==> src/rtl/hazard_sequencer.sv <==
// Decode-stage hazard controller: forwarding, load-use bubbles, LDW/SDW micro-op sequencing, branch squash.
// Optional macro HZD_FWD_EN enables forwarding; without it every in-flight match stalls.
module hazard_sequencer #(
   parameter logic [5:0] OP_LW  = 6'd10,
   parameter logic [5:0] OP_LDW = 6'd11,
   parameter logic [5:0] OP_SDW = 6'd13
) (
   input  logic        clk,
   input  logic        clear,
   input  logic [5:0]  op_code,
   input  logic [3:0]  rs,
   input  logic [3:0]  rb,
   input  logic        rs_used,
   input  logic        rb_used,
   input  logic [3:0]  ex_rd,
   input  logic [3:0]  mem_rd,
   input  logic [3:0]  wb_rd,
   input  logic        ex_reg_w,
   input  logic        mem_reg_w,
   input  logic        wb_reg_w,
   input  logic        ex_mem_r,
   input  logic        kill,
   output logic        stall,
   output logic        bubble,
   output logic        turn_off,
   output logic        add_rd,
   output logic        add_imm,
   output logic [1:0]  fwa,
   output logic [1:0]  fwb,
   output logic [15:0] stall_cnt
);

   typedef enum logic [1:0] {NORM, DW2, KILL} state_t;

   state_t     state, state_nxt;
   logic       ex_a, mem_a, wb_a, ex_b, mem_b, wb_b;
   logic       hazard;
   logic       is_dw;
   logic [1:0] fwa_raw, fwb_raw;

   // Loads are flagged upstream through ex_mem_r; OP_LW is kept for interface compatibility.
   logic       unused_op_lw;
   assign unused_op_lw = ^OP_LW;

   function automatic logic [1:0] fw_pick(input logic e, input logic m, input logic w);
      if (e)      return 2'b01;
      else if (m) return 2'b10;
      else if (w) return 2'b11;
      else        return 2'b00;
   endfunction

   assign ex_a  = ex_reg_w  && (ex_rd  == rs) && rs_used;
   assign mem_a = mem_reg_w && (mem_rd == rs) && rs_used;
   assign wb_a  = wb_reg_w  && (wb_rd  == rs) && rs_used;
   assign ex_b  = ex_reg_w  && (ex_rd  == rb) && rb_used;
   assign mem_b = mem_reg_w && (mem_rd == rb) && rb_used;
   assign wb_b  = wb_reg_w  && (wb_rd  == rb) && rb_used;

`ifdef HZD_FWD_EN
   assign hazard  = ex_mem_r && (ex_a || ex_b);
   assign fwa_raw = fw_pick(ex_a, mem_a, wb_a);
   assign fwb_raw = fw_pick(ex_b, mem_b, wb_b);
`else
   logic unused_ex_mem_r;
   assign unused_ex_mem_r = ex_mem_r;
   assign hazard  = ex_a || mem_a || wb_a || ex_b || mem_b || wb_b;
   assign fwa_raw = '0;
   assign fwb_raw = '0;
`endif

   assign is_dw = (op_code == OP_LDW) || (op_code == OP_SDW);

   always_ff @(posedge clk or negedge clear) begin
      if (!clear) state <= NORM;
      else        state <= state_nxt;
   end

   assign turn_off = (state == KILL);
   assign add_rd   = (state == DW2);
   assign add_imm  = (state == DW2);

   always_comb begin
      state_nxt = state;
      stall     = 1'b0;
      bubble    = 1'b0;
      fwa       = '0;
      fwb       = '0;
      if (clear) begin
         unique case (state)
            NORM: begin
               fwa = fwa_raw;
               fwb = fwb_raw;
               // A hazard stall outranks both DW issue and a kill; the branch re-resolves next cycle.
               if (hazard) begin
                  stall  = 1'b1;
                  bubble = 1'b1;
               end else if (is_dw) begin
                  stall     = 1'b1;
                  state_nxt = DW2;
               end else if (kill) begin
                  state_nxt = KILL;
               end
            end
            DW2: begin
               fwa = fwa_raw;
               fwb = fwb_raw;
               if (hazard) begin
                  stall  = 1'b1;
                  bubble = 1'b1;
               end else begin
                  state_nxt = NORM;
               end
            end
            KILL: state_nxt = NORM;
            default: state_nxt = NORM;
         endcase
      end
   end

   always_ff @(posedge clk or negedge clear) begin
      if (!clear)                          stall_cnt <= '0;
      else if (stall && (stall_cnt != '1)) stall_cnt <= stall_cnt + 16'd1;
   end

endmodule

==> config.mk <==
export PLATFORM = ihp-sg13g2
export DESIGN_NAME = hazard_sequencer
export DESIGN_NICKNAME = d
export VERILOG_FILES = /design/src/rtl/hazard_sequencer.sv
export SDC_FILE = /design/constraint.sdc
export NUM_CORES = 1
export LEC_CHECK = 0
export BUFFER_PORTS_ARGS = -buffer_cell sg13g2_buf_2
export CAP_MARGIN = 20
export CORE_MARGIN = 22
export CORE_UTILIZATION = 29
export DETAILED_ROUTE_END_ITERATION = 16
export MAX_ROUTING_LAYER = Metal4
export SLEW_MARGIN = 40
export SYNTH_ARGS = -nofsm -noshare
export SYNTH_HDL_FRONTEND = slang
export SYNTH_SLANG_ARGS = --single-unit
export TNS_END_PERCENT = 100
==> constraint.sdc <==
create_clock -name clk -period 1.3 [get_ports clk]
set_clock_uncertainty 0.05 [all_clocks]
set_input_delay 0.065 -clock clk [delete_from_list [all_inputs] [get_ports clk]]
set_output_delay 0.065 -clock clk [all_outputs]
set_load 0.02 [all_outputs]
# Word level (Yosys, flattened, before mapping)

Cells that the tools add are included.

Flip-flop bits (word level): 18
Bits of input ports: 35
Output and inout bits: 25
Logic and storage cells: 51

Add/subtract/negate cells: 1
Equality and inequality tests: 14
Mux-type cells: 12
Reduce and logical (&&, ||, !) cells: 22

Operators with widths:

| operator                                                               | count |
|---|---|
| 4-bit equality test                                                    | 6 |
| 16-bit by 1-bit adder with 16-bit output (second input constant)       | 1 |
| 16-bit inequality test (second input constant)                         | 1 |
| 1-bit logical AND                                                      | 13 |
| 6-bit by 4-bit equality test with 1-bit output (second input constant) | 2 |
| 2-bit 2-to-1 mux                                                       | 4 |
| 1-bit logical OR                                                       | 6 |
| 1-bit 2-to-1 mux                                                       | 6 |
| 2-bit inequality test (second input constant)                          | 2 |
| 2-bit one-hot mux with 2 select lines                                  | 1 |
| 4-bit AND reduction                                                    | 1 |
| 3-bit inequality test (second input constant)                          | 1 |
| 2-bit by 1-bit equality test with 1-bit output (second input constant) | 1 |
| 2-bit equality test (second input constant)                            | 1 |
| 2-bit zero test                                                        | 1 |
| 1-bit one-hot mux with 2 select lines                                  | 1 |
| 2-bit OR reduction                                                     | 1 |

# Logic depth before layout (Yosys ltp)

Gate-level depths: netlist of the first run.

Depth in word-level cells: 12
Gate-level depth with buffers: 7
Gate-level depth less buffers: 6

# Worst setup path before layout of the first run

Ideal clock, no wire load.

Path type: register to register
Start point: register stall_cnt[1]
End point: register stall_cnt[14]
Library setup time: 122 ps
Arrival: 1184 ps
Data required time: 1128 ps
Path slack: -56 ps
Stages on the path, launching flop included: 6
Buffers on the path: 0
Clock period less this slack: 1356 ps
Cell sequence: dfrbpq_1 > and4_1 > nand4_1 > nor4_2 > and3_1 > mux2_1

Word-level cells in the longest chain between the ends: 2
Elaborated cells on any way between the ends: 3
Classes of those cells: add/sub: 1; eq/ne: 1; reduce/logical: 1

Ends and longest elaborated chain:

| what                                                                             | line | source |
|---|---|---|
| from (decl)                                                                      | 30   | `output logic [15:0] stall_cnt` |
| from (signal assigned)                                                           | 122  | `else if (stall && (stall_cnt != '1)) stall_cnt <= stall_cnt + 16'd1;` |
| branches (longest 2 deep; another with 16-bit by 1-bit adder with 16-bit output) | n/a  |  |

Parallel ways; which one is timed is not known.
A chain may end at the register's enable or synchronous reset.

# Worst setup path after layout of the first run

Start point: register stall_cnt[3]
End point: register stall_cnt[14]

The elaborated chain is that of the path after synthesis.

==> results of run 1 <==
worst max-delay path: stages (launching register included):
cell and delay (ns):
dfrbpq_2 0.21, and4_1 0.17, nand4_1 0.12, buf_2 0.13, nor4_2 0.11, and3_1 0.18, mux2_1 0.16
cell type report:
| type | count | area (sq um) |
|---|---|---|
| tie | 4 | 29.0 |
| clock buffer | 6 | 79.8 |
| fill | 521 | 4860 |
| multi-input combinational | 120 | 1430 |
| sequential | 18 | 889 |
| timing repair buffer | 63 | 564 |
| clock inverter | 2 | 10.9 |
| inverter | 5 | 27.2 |
cell families (layout without fill, tap and decap cells):
logic type | count (synthesis) | count (layout) | synth area share
XOR/XNOR | 38 | 38 | 0.230
buffers and inverters | 12 | 76 | 0.0386
multiplexers | 2 | 2 | 0.0152
AND/OR/NAND/NOR | 73 | 73 | 0.312
other | 1 | 4 | 0.00303
AO/OA/AOI/OAI | 7 | 7 | 0.0325
flip-flops | 18 | 18 | 0.368
synth_stat cells (3+ instances only):
| master | n |
|---|---|
| xnor2_1 | 11 |
| nand2b_1 | 5 |
| and4_1 | 4 |
| nand2_1 | 7 |
| nor4_1 | 4 |
| and3_1 | 12 |
| or2_1 | 3 |
| inv_1 | 5 |
| xor2_1 | 27 |
| nor3_1 | 12 |
| nand3_1 | 8 |
| buf_1 | 5 |
| nor2_1 | 6 |
| dfrbpq_1 | 18 |
| nand4_1 | 6 |
| a22oi_1 | 3 |
metrics by stage:
stage          utilization  cell area [sq um]  hold WS [ns]  setup slack [ns]
2_1_floorplan            -               2420         0.112            0.0253
3_3_place_gp         0.369               2910         0.208           0.00620
3_5_place_dp         0.369               2910         0.205           -0.0214
4_1_cts              0.380               3000       0.00819            0.0324
5_1_grt              0.384               3030        0.0182         -0.000359
6_report             0.384               3030        0.0169            0.0671
cell usage in the layout, fill, tap and decap left out:
master and n:
nor4_1 4, o21ai_1 1, and2_1 2, dfrbpq_1 14
and3_2 1, xor2_1 27, buf_4 6, nor4_2 2
xnor2_1 11, nor3_2 2, tielo 4, dfrbpq_2 4
nand2_1 7, buf_1 8, nor2_1 6, nand2b_1 5
a22oi_1 3, nor2b_1 2, buf_2 55, nand4_1 6
mux2_1 2, nor3_1 10, a21o_1 1, inv_1 7
a21oi_1 1, and3_1 11, or2_1 3, a221oi_1 1
and4_1 4, nand3_1 8
worst paths after layout:
check                                               from                   endpoint
min in group asynchronous                          clear   stall_cnt[2]$_DFFE_PN0P_
max in group asynchronous                          clear  stall_cnt[12]$_DFFE_PN0P_
worst min register to register  stall_cnt[3]$_DFFE_PN0P_   stall_cnt[3]$_DFFE_PN0P_
worst max register to register  stall_cnt[3]$_DFFE_PN0P_  stall_cnt[14]$_DFFE_PN0P_
worst max-delay path            stall_cnt[3]$_DFFE_PN0P_  stall_cnt[14]$_DFFE_PN0P_
worst min-delay path                                kill       state[1]$_DFFE_PN0P_
what timing repair did:
item	in CTS	in global routing
gates resized for setup	0	4
endpoints found under the setup margin	0	10
setup buffers	0	1
registers in the layout, indices dropped and copies added (netlist names):
name,cells
stall_cnt,16
state,2
per-layer routing:
metal / up-vias / share of wire / global-route usage
Metal1: 668 / - / -
Metal2: 511 / 0.56 / 0.102
Metal3: 5 / 0.43 / 0.0666
Metal4: 0 / 0.0046 / 0
Metal5: - / 0 / -
report_power, final:
part	internal (mW)	total, mW	switching (mW)
Combinational	0.134	0.288	0.153
Sequential	0.826	0.867	0.0414
Clock	0.154	0.279	0.124
==> results_tabular.tex, run 1 <==
\begin{tabular}{lr}
\hline
Metric & Value \\
\hline
\multicolumn{2}{l}{\textbf{Logic synthesis}} \\
Netlist cell types & 26 \\
Number of synthesis warnings & 1 \\
Post-synthesis area per instance & 15.9 sq um \\
Sequential cell area fraction in the yosys report & 0.368 \\
Portion of synthesized cell area occupied by the leading cell type & 0.368 \\
Flops \& latches, synth & 18 \\
Gate count of the mapped netlist & 151 \\
Top flip-flop cell by instance count after synthesis & dfrbpq\_1 \\
Leading post-synthesis cells by cell area & dfrbpq\_1 37\%, xor2\_1 16\%, xnor2\_1 6.7\% \\
Biggest area consumer among synthesized cells & dfrbpq\_1 \\
Area of the mapped netlist & 0.00240 sq mm \\
\multicolumn{2}{l}{\textbf{STA}} \\
Slew Limit Fails & 0 \\
Final Critical Period & 1.23 ns \\
Headroom to the max-slew limit & 0.910 \\
Total Negative Setup Slacks & 0 ns \\
Unrepaired setup endpoints after global routing & yes \\
Portion of the clock cycle consumed by the worst path in the final layout & 0.948 \\
Number of failing hold endpoints at the final stage & 0 \\
Worst Tran Pin Value & 0.225 ns \\
Pins over their fanout limit & 0 \\
Max Freq & 811 MHz \\
Setup violators final & 0 \\
\multicolumn{2}{l}{\textbf{Layout}} \\
ANT cells & 0 \\
Post-route non-filler standard cell count & 218 \\
Share of final-layout standard cells stronger than drive strength 1 & 0.321 \\
Relative area change from synthesis to final layout & 26.4\% \\
Total number of nets in the final design & 252 \\
\multicolumn{2}{l}{\textbf{Place}} \\
Placed Instances & 209 \\
Number of I/O port buffers & 54 \\
Routability Congestion & 0.676 \\
HPWL after DPL & 4520 um \\
\multicolumn{2}{l}{\textbf{Global route}} \\
Sum of overflow across all layers after global routing & 0 \\
Maximum number of pins on one net before global-route repair & 9 \\
Initial antenna violation count & 0 \\
Wire length of the first global-routing pass & 8050 um \\
Vias in the first global route & 1289 \\
Total track usage & 0.0573 \\
\multicolumn{2}{l}{\textbf{Floorplan}} \\
Cell Rows & 23 \\
Total Die Area & 0.0182 sq mm \\
Die X & 135 um \\
Number of tapcells & 0 \\
Placeable core region & 0.00789 sq mm \\
Effective utilization at floorplan & 0.304 \\
Top-level port count & 60 \\
Height of the die & 135 um \\
\multicolumn{2}{l}{\textbf{Clock tree}} \\
Worst-skew pair later-pin latency & 0.18 ns \\
CTS Hold Buffers Added & 0 \\
TritonCTS clock tree & done \\
Clock edge transition at the registers on the reported setup and hold paths & 0.04 ns \\
Maximum count of clock buffers along a single path & 2 \\
Num Clock Sinks & 18 \\
Number of buffers inserted during clock tree synthesis & 5 \\
CTS HTree Levels & 2 \\
Cell at the root of the clock tree & buf\_4 \\
\multicolumn{2}{l}{\textbf{Flow run}} \\
\# Max-Cap Violations & 0 \\
\multicolumn{2}{l}{\textbf{Route}} \\
Number of design rule violations left after detail routing & 0 \\
Sum of Metal4 wire segment lengths after detailed routing & 24 um \\
Routed length on Metal3 & 2280 um \\
Number of vias after detailed routing & 1184 \\
Residual antenna-violating net count after detailed routing & 0 \\
Final routed wirelength across all metal layers & 5270 um \\
Routed wirelength normalized by instance count & 24.2 um \\
Post-detailed-route via-to-cell ratio & 5.43 \\
Metal2 WL & 2960 um \\
First-pass iteration count of the detailed router & 4 \\
DR iter-0 viols & 34 \\
\multicolumn{2}{l}{\textbf{Worst setup path}} \\
Crit-path max FO & 4 \\
Critical Path End Type & register \\
Critical path data arrival time & 1.25 ns \\
Required time of the critical path & 1.32 ns \\
Setup crit start kind & register \\
Length in cells of the worst reg-to-reg path & 6 \\
Type of the setup path with the least slack & register to register \\
Worst reg-to-reg setup slack & 0.07 ns \\
\multicolumn{2}{l}{\textbf{Power and ir drop}} \\
IR drop worst, VDD & 2.99 mV \\
Static power due to leakage & 315 nW \\
Tot Pwr & 1.43 mW \\
Power per cell area & 473 mW/mm\^{}2 \\
\multicolumn{2}{l}{\textbf{Min path}} \\
Worst hold path type & input pin to register \\
Number of cells on the worst hold path & 3 \\
\multicolumn{2}{l}{\textbf{Status}} \\
Status & completed \\
\hline
\end{tabular}
No activity file was read; power rests on OpenSTA's default activity.
==> run 2, diff against run 1 <==
==> constraint.sdc (replaced) <==
create_clock -name clk -period 1.41 [get_ports clk]
set_clock_uncertainty 0.05 [all_clocks]
set_input_delay 0.0705 -clock clk [delete_from_list [all_inputs] [get_ports clk]]
set_output_delay 0.0705 -clock clk [all_outputs]
set_load 0.02 [all_outputs]
==> run 2 against run 1 <==
Effect of this change:
- global-route usage up 0.22 points
- fmax down 6.9%
- sequential share of layout area down 0.12 points
- largest cell class unchanged
- worst hold slack better by 0.00093 ns
- critical path type unchanged
- via count up 1.9%
- clock power down 10%
- clock-buffer cell count down 1
- die area unchanged
- total power down 7.8%
- critical path depth unchanged
==> results_tabular.tex, run 2 (same netlist as run 1, synthesis figures left out) <==
\begin{tabular}{lr}
\hline
Metric & Value \\
\hline
\multicolumn{2}{l}{\textbf{Power and ir drop}} \\
IR drop worst, VDD & 3.46 mV (+16\%) \\
Static power due to leakage & 317 nW (+0.60\%) \\
Power per cell area & 438 mW/mm\^{}2 (-7.5\%) \\
Tot Pwr & 1.32 mW (-7.8\%) \\
\multicolumn{2}{l}{\textbf{Worst setup path}} \\
Worst reg-to-reg setup slack & 0.09 ns (+0.02 ns) \\
R2r startpoint & stall\_cnt[3]\$\_DFFE\_PN0P\_ \\
Length in cells of the worst reg-to-reg path & 6 (unchanged) \\
Crit-path max FO & 4 (unchanged) \\
Required time of the critical path & 1.43 ns (+0.11 ns) \\
Type of the setup path with the least slack & register to register \\
Setup crit start kind & register \\
Reg-to-reg endpoint & stall\_cnt[13]\$\_DFFE\_PN0P\_ \\
Critical Path End Type & register \\
Critical path data arrival time & 1.35 ns (+0.10 ns) \\
\multicolumn{2}{l}{\textbf{Min path}} \\
Min-Delay Endpoint & state[1]\$\_DFFE\_PN0P\_ \\
Worst hold path type & input pin to register \\
Startpoint of the lowest-slack hold path & kill \\
Number of cells on the worst hold path & 3 (unchanged) \\
\multicolumn{2}{l}{\textbf{Layout}} \\
Leading cell types in the layout, fill and taps excluded & 56 x buf\_2, 27 x xor2\_1, 18 x dfrbpq\_1 \\
Relative area change from synthesis to final layout & 25.9\% \\
Fraction of the core area covered by cells at the end of the flow & 0.382 (-0.00161) \\
ANT cells & 0 (unchanged) \\
Top register by number of flip-flops & stall\_cnt \\
Share of final-layout standard cells stronger than drive strength 1 & 0.292 (-0.0289) \\
Largest register FFs & 16 (unchanged) \\
Registers with the most flip-flops & stall\_cnt x16, state x2 \\
Combined area of the multi-input logic cells & 0.00142 sq mm (-0.51\%) \\
Commonest non-fill, non-tap cell in the layout & buf\_2 \\
Filler instances & 509 (-2.3\%) \\
Area taken by flip-flops and latches & 882 sq um (-0.82\%) \\
Total number of nets in the final design & 254 (+0.79\%) \\
\multicolumn{2}{l}{\textbf{Clock tree}} \\
Cell at the root of the clock tree & buf\_4 \\
Number of buffers inserted during clock tree synthesis & 5 (unchanged) \\
TritonCTS clock tree & done \\
Clock edge transition at the registers on the reported setup and hold paths & 0.04 ns (about the same) \\
CTS HTree Levels & 2 (unchanged) \\
Num Clock Sinks & 18 (unchanged) \\
CTS Hold Buffers Added & 0 (unchanged) \\
Worst-skew pair later-pin latency & 0.19 ns (about the same) \\
Maximum count of clock buffers along a single path & 2 (unchanged) \\
\multicolumn{2}{l}{\textbf{Route}} \\
Number of design rule violations left after detail routing & 0 (unchanged) \\
Post-detailed-route via-to-cell ratio & 5.51 (+1.4\%) \\
Residual antenna-violating net count after detailed routing & 0 (unchanged) \\
Metal2 WL & 3280 um (+11\%) \\
DR iter-0 viols & 25 (-26\%) \\
Sum of Metal4 wire segment lengths after detailed routing & 43 um (+79\%) \\
Final routed wirelength across all metal layers & 5590 um (+6.1\%) \\
Routed length on Metal3 & 2270 um (-0.61\%) \\
First-pass iteration count of the detailed router & 4 (unchanged) \\
Routed wirelength normalized by instance count & 25.5 um (+5.6\%) \\
Number of vias after detailed routing & 1206 (+1.9\%) \\
\multicolumn{2}{l}{\textbf{Floorplan}} \\
Total Die Area & 0.0182 sq mm (unchanged) \\
Top-level port count & 60 (unchanged) \\
Height of the die & 135 um (unchanged) \\
Cell Rows & 23 (unchanged) \\
Die X & 135 um (unchanged) \\
Effective utilization at floorplan & 0.304 (unchanged) \\
Placeable core region & 0.00789 sq mm (unchanged) \\
Number of tapcells & 0 (unchanged) \\
\multicolumn{2}{l}{\textbf{Global route}} \\
Vias in the first global route & 1298 (+0.70\%) \\
Initial antenna violation count & 0 (unchanged) \\
Maximum number of pins on one net before global-route repair & 9 (unchanged) \\
Sum of overflow across all layers after global routing & 0 (unchanged) \\
Wire length of the first global-routing pass & 8290 um (+3.0\%) \\
Total track usage & 0.0595 (+0.00222) \\
\multicolumn{2}{l}{\textbf{STA}} \\
Headroom to the max-slew limit & 0.906 (-0.00391) \\
Max Freq & 755 MHz (-6.9\%) \\
Worst Tran Pin Value & 0.235 ns (+0.00981 ns) \\
Final Critical Period & 1.32 ns (+0.0920 ns) \\
Number of failing hold endpoints at the final stage & 0 (unchanged) \\
Unrepaired setup endpoints after global routing & no \\
Setup violators final & 0 (unchanged) \\
Worst Slack Setup Final & 0.0852 ns (+0.0180 ns) \\
Pins over their fanout limit & 0 (unchanged) \\
Portion of the clock cycle consumed by the worst path in the final layout & 0.940 (-0.00875) \\
Total Negative Setup Slacks & 0 ns (unchanged) \\
Slew Limit Fails & 0 (unchanged) \\
Worst slack on hold paths & 0.0178 ns (+0.000926 ns) \\
\multicolumn{2}{l}{\textbf{Status}} \\
Status & completed \\
\multicolumn{2}{l}{\textbf{Place}} \\
HPWL after DPL & 4760 um (+5.2\%) \\
Routability Congestion & 0.664 (-1.8\%) \\
Number of I/O port buffers & 54 (unchanged) \\
Worst slack at placement & 0.0305 ns (+0.0518 ns) \\
\multicolumn{2}{l}{\textbf{Flow run}} \\
\# Max-Cap Violations & 0 (unchanged) \\
\hline
\end{tabular}
## run 2: power breakdown
group | total [mW] | switching, mW | internal [mW]
sequential | 0.786 | 0.0330 | 0.753
combinational | 0.285 | 0.155 | 0.130
clock | 0.251 | 0.116 | 0.134
## run 2: worst max-delay path, stage by stage (launching register included)
cell      delay, ns
dfrbpq_1       0.23
and4_1         0.20
nand4_1        0.12
buf_2          0.12
nor3_1         0.15
and4_1         0.20
mux2_1         0.15
## run 2: cell type report
| cell class | instances | area share |
|---|---|---|
| multi-input combinational | 120 | 0.471 |
| timing repair buffer | 65 | 0.190 |
| clock buffer | 5 | 0.0241 |
| inverter | 5 | 0.00903 |
| clock inverter | 2 | 0.00361 |
| tie | 4 | 0.00963 |
| sequential | 18 | 0.292 |
## run 2: timing repair
| item | 4_1_cts | 5_1_grt |
|---|---|---|
| setup buffers | 0 | 1 |
| endpoints found under the setup margin | 0 | 11 |
| resized for setup | 0 | 1 |
## run 2: routing by layer
layer / share of wire / global-route usage
Metal2: 0.59 / 0.110
Metal4: 0.0077 / 0
Metal3: 0.41 / 0.0664
Metal5: 0 / -
## run 2: how the worst max path moves through the flow
stage	from	end	slack [ns]	depth (start not counted)
6_report	stall_cnt[3]$_DFFE_PN0P_	stall_cnt[13]$_DFFE_PN0P_	0.09	6
5_1_grt	stall_cnt[3]$_DFFE_PN0P_	stall_cnt[12]$_DFFE_PN0P_	0.02	7
4_1_cts	stall_cnt[3]$_DFFE_PN0P_	stall_cnt[13]$_DFFE_PN0P_	0.02	5
3_5_place_dp	stall_cnt[3]$_DFFE_PN0P_	stall_cnt[13]$_DFFE_PN0P_	0.03	5
3_3_place_gp	stall_cnt[3]$_DFFE_PN0P_	stall_cnt[14]$_DFFE_PN0P_	0.08	5
2_1_floorplan	stall_cnt[1]$_DFFE_PN0P_	stall_cnt[14]$_DFFE_PN0P_	0.05	5
## run 2: through the flow
stage	cell area, sq um	std cells
3_3_place_gp	2920	211
6_report	3020	219
5_1_grt	3020	219
2_1_floorplan	2420	154
3_5_place_dp	2920	211
4_1_cts	3000	218
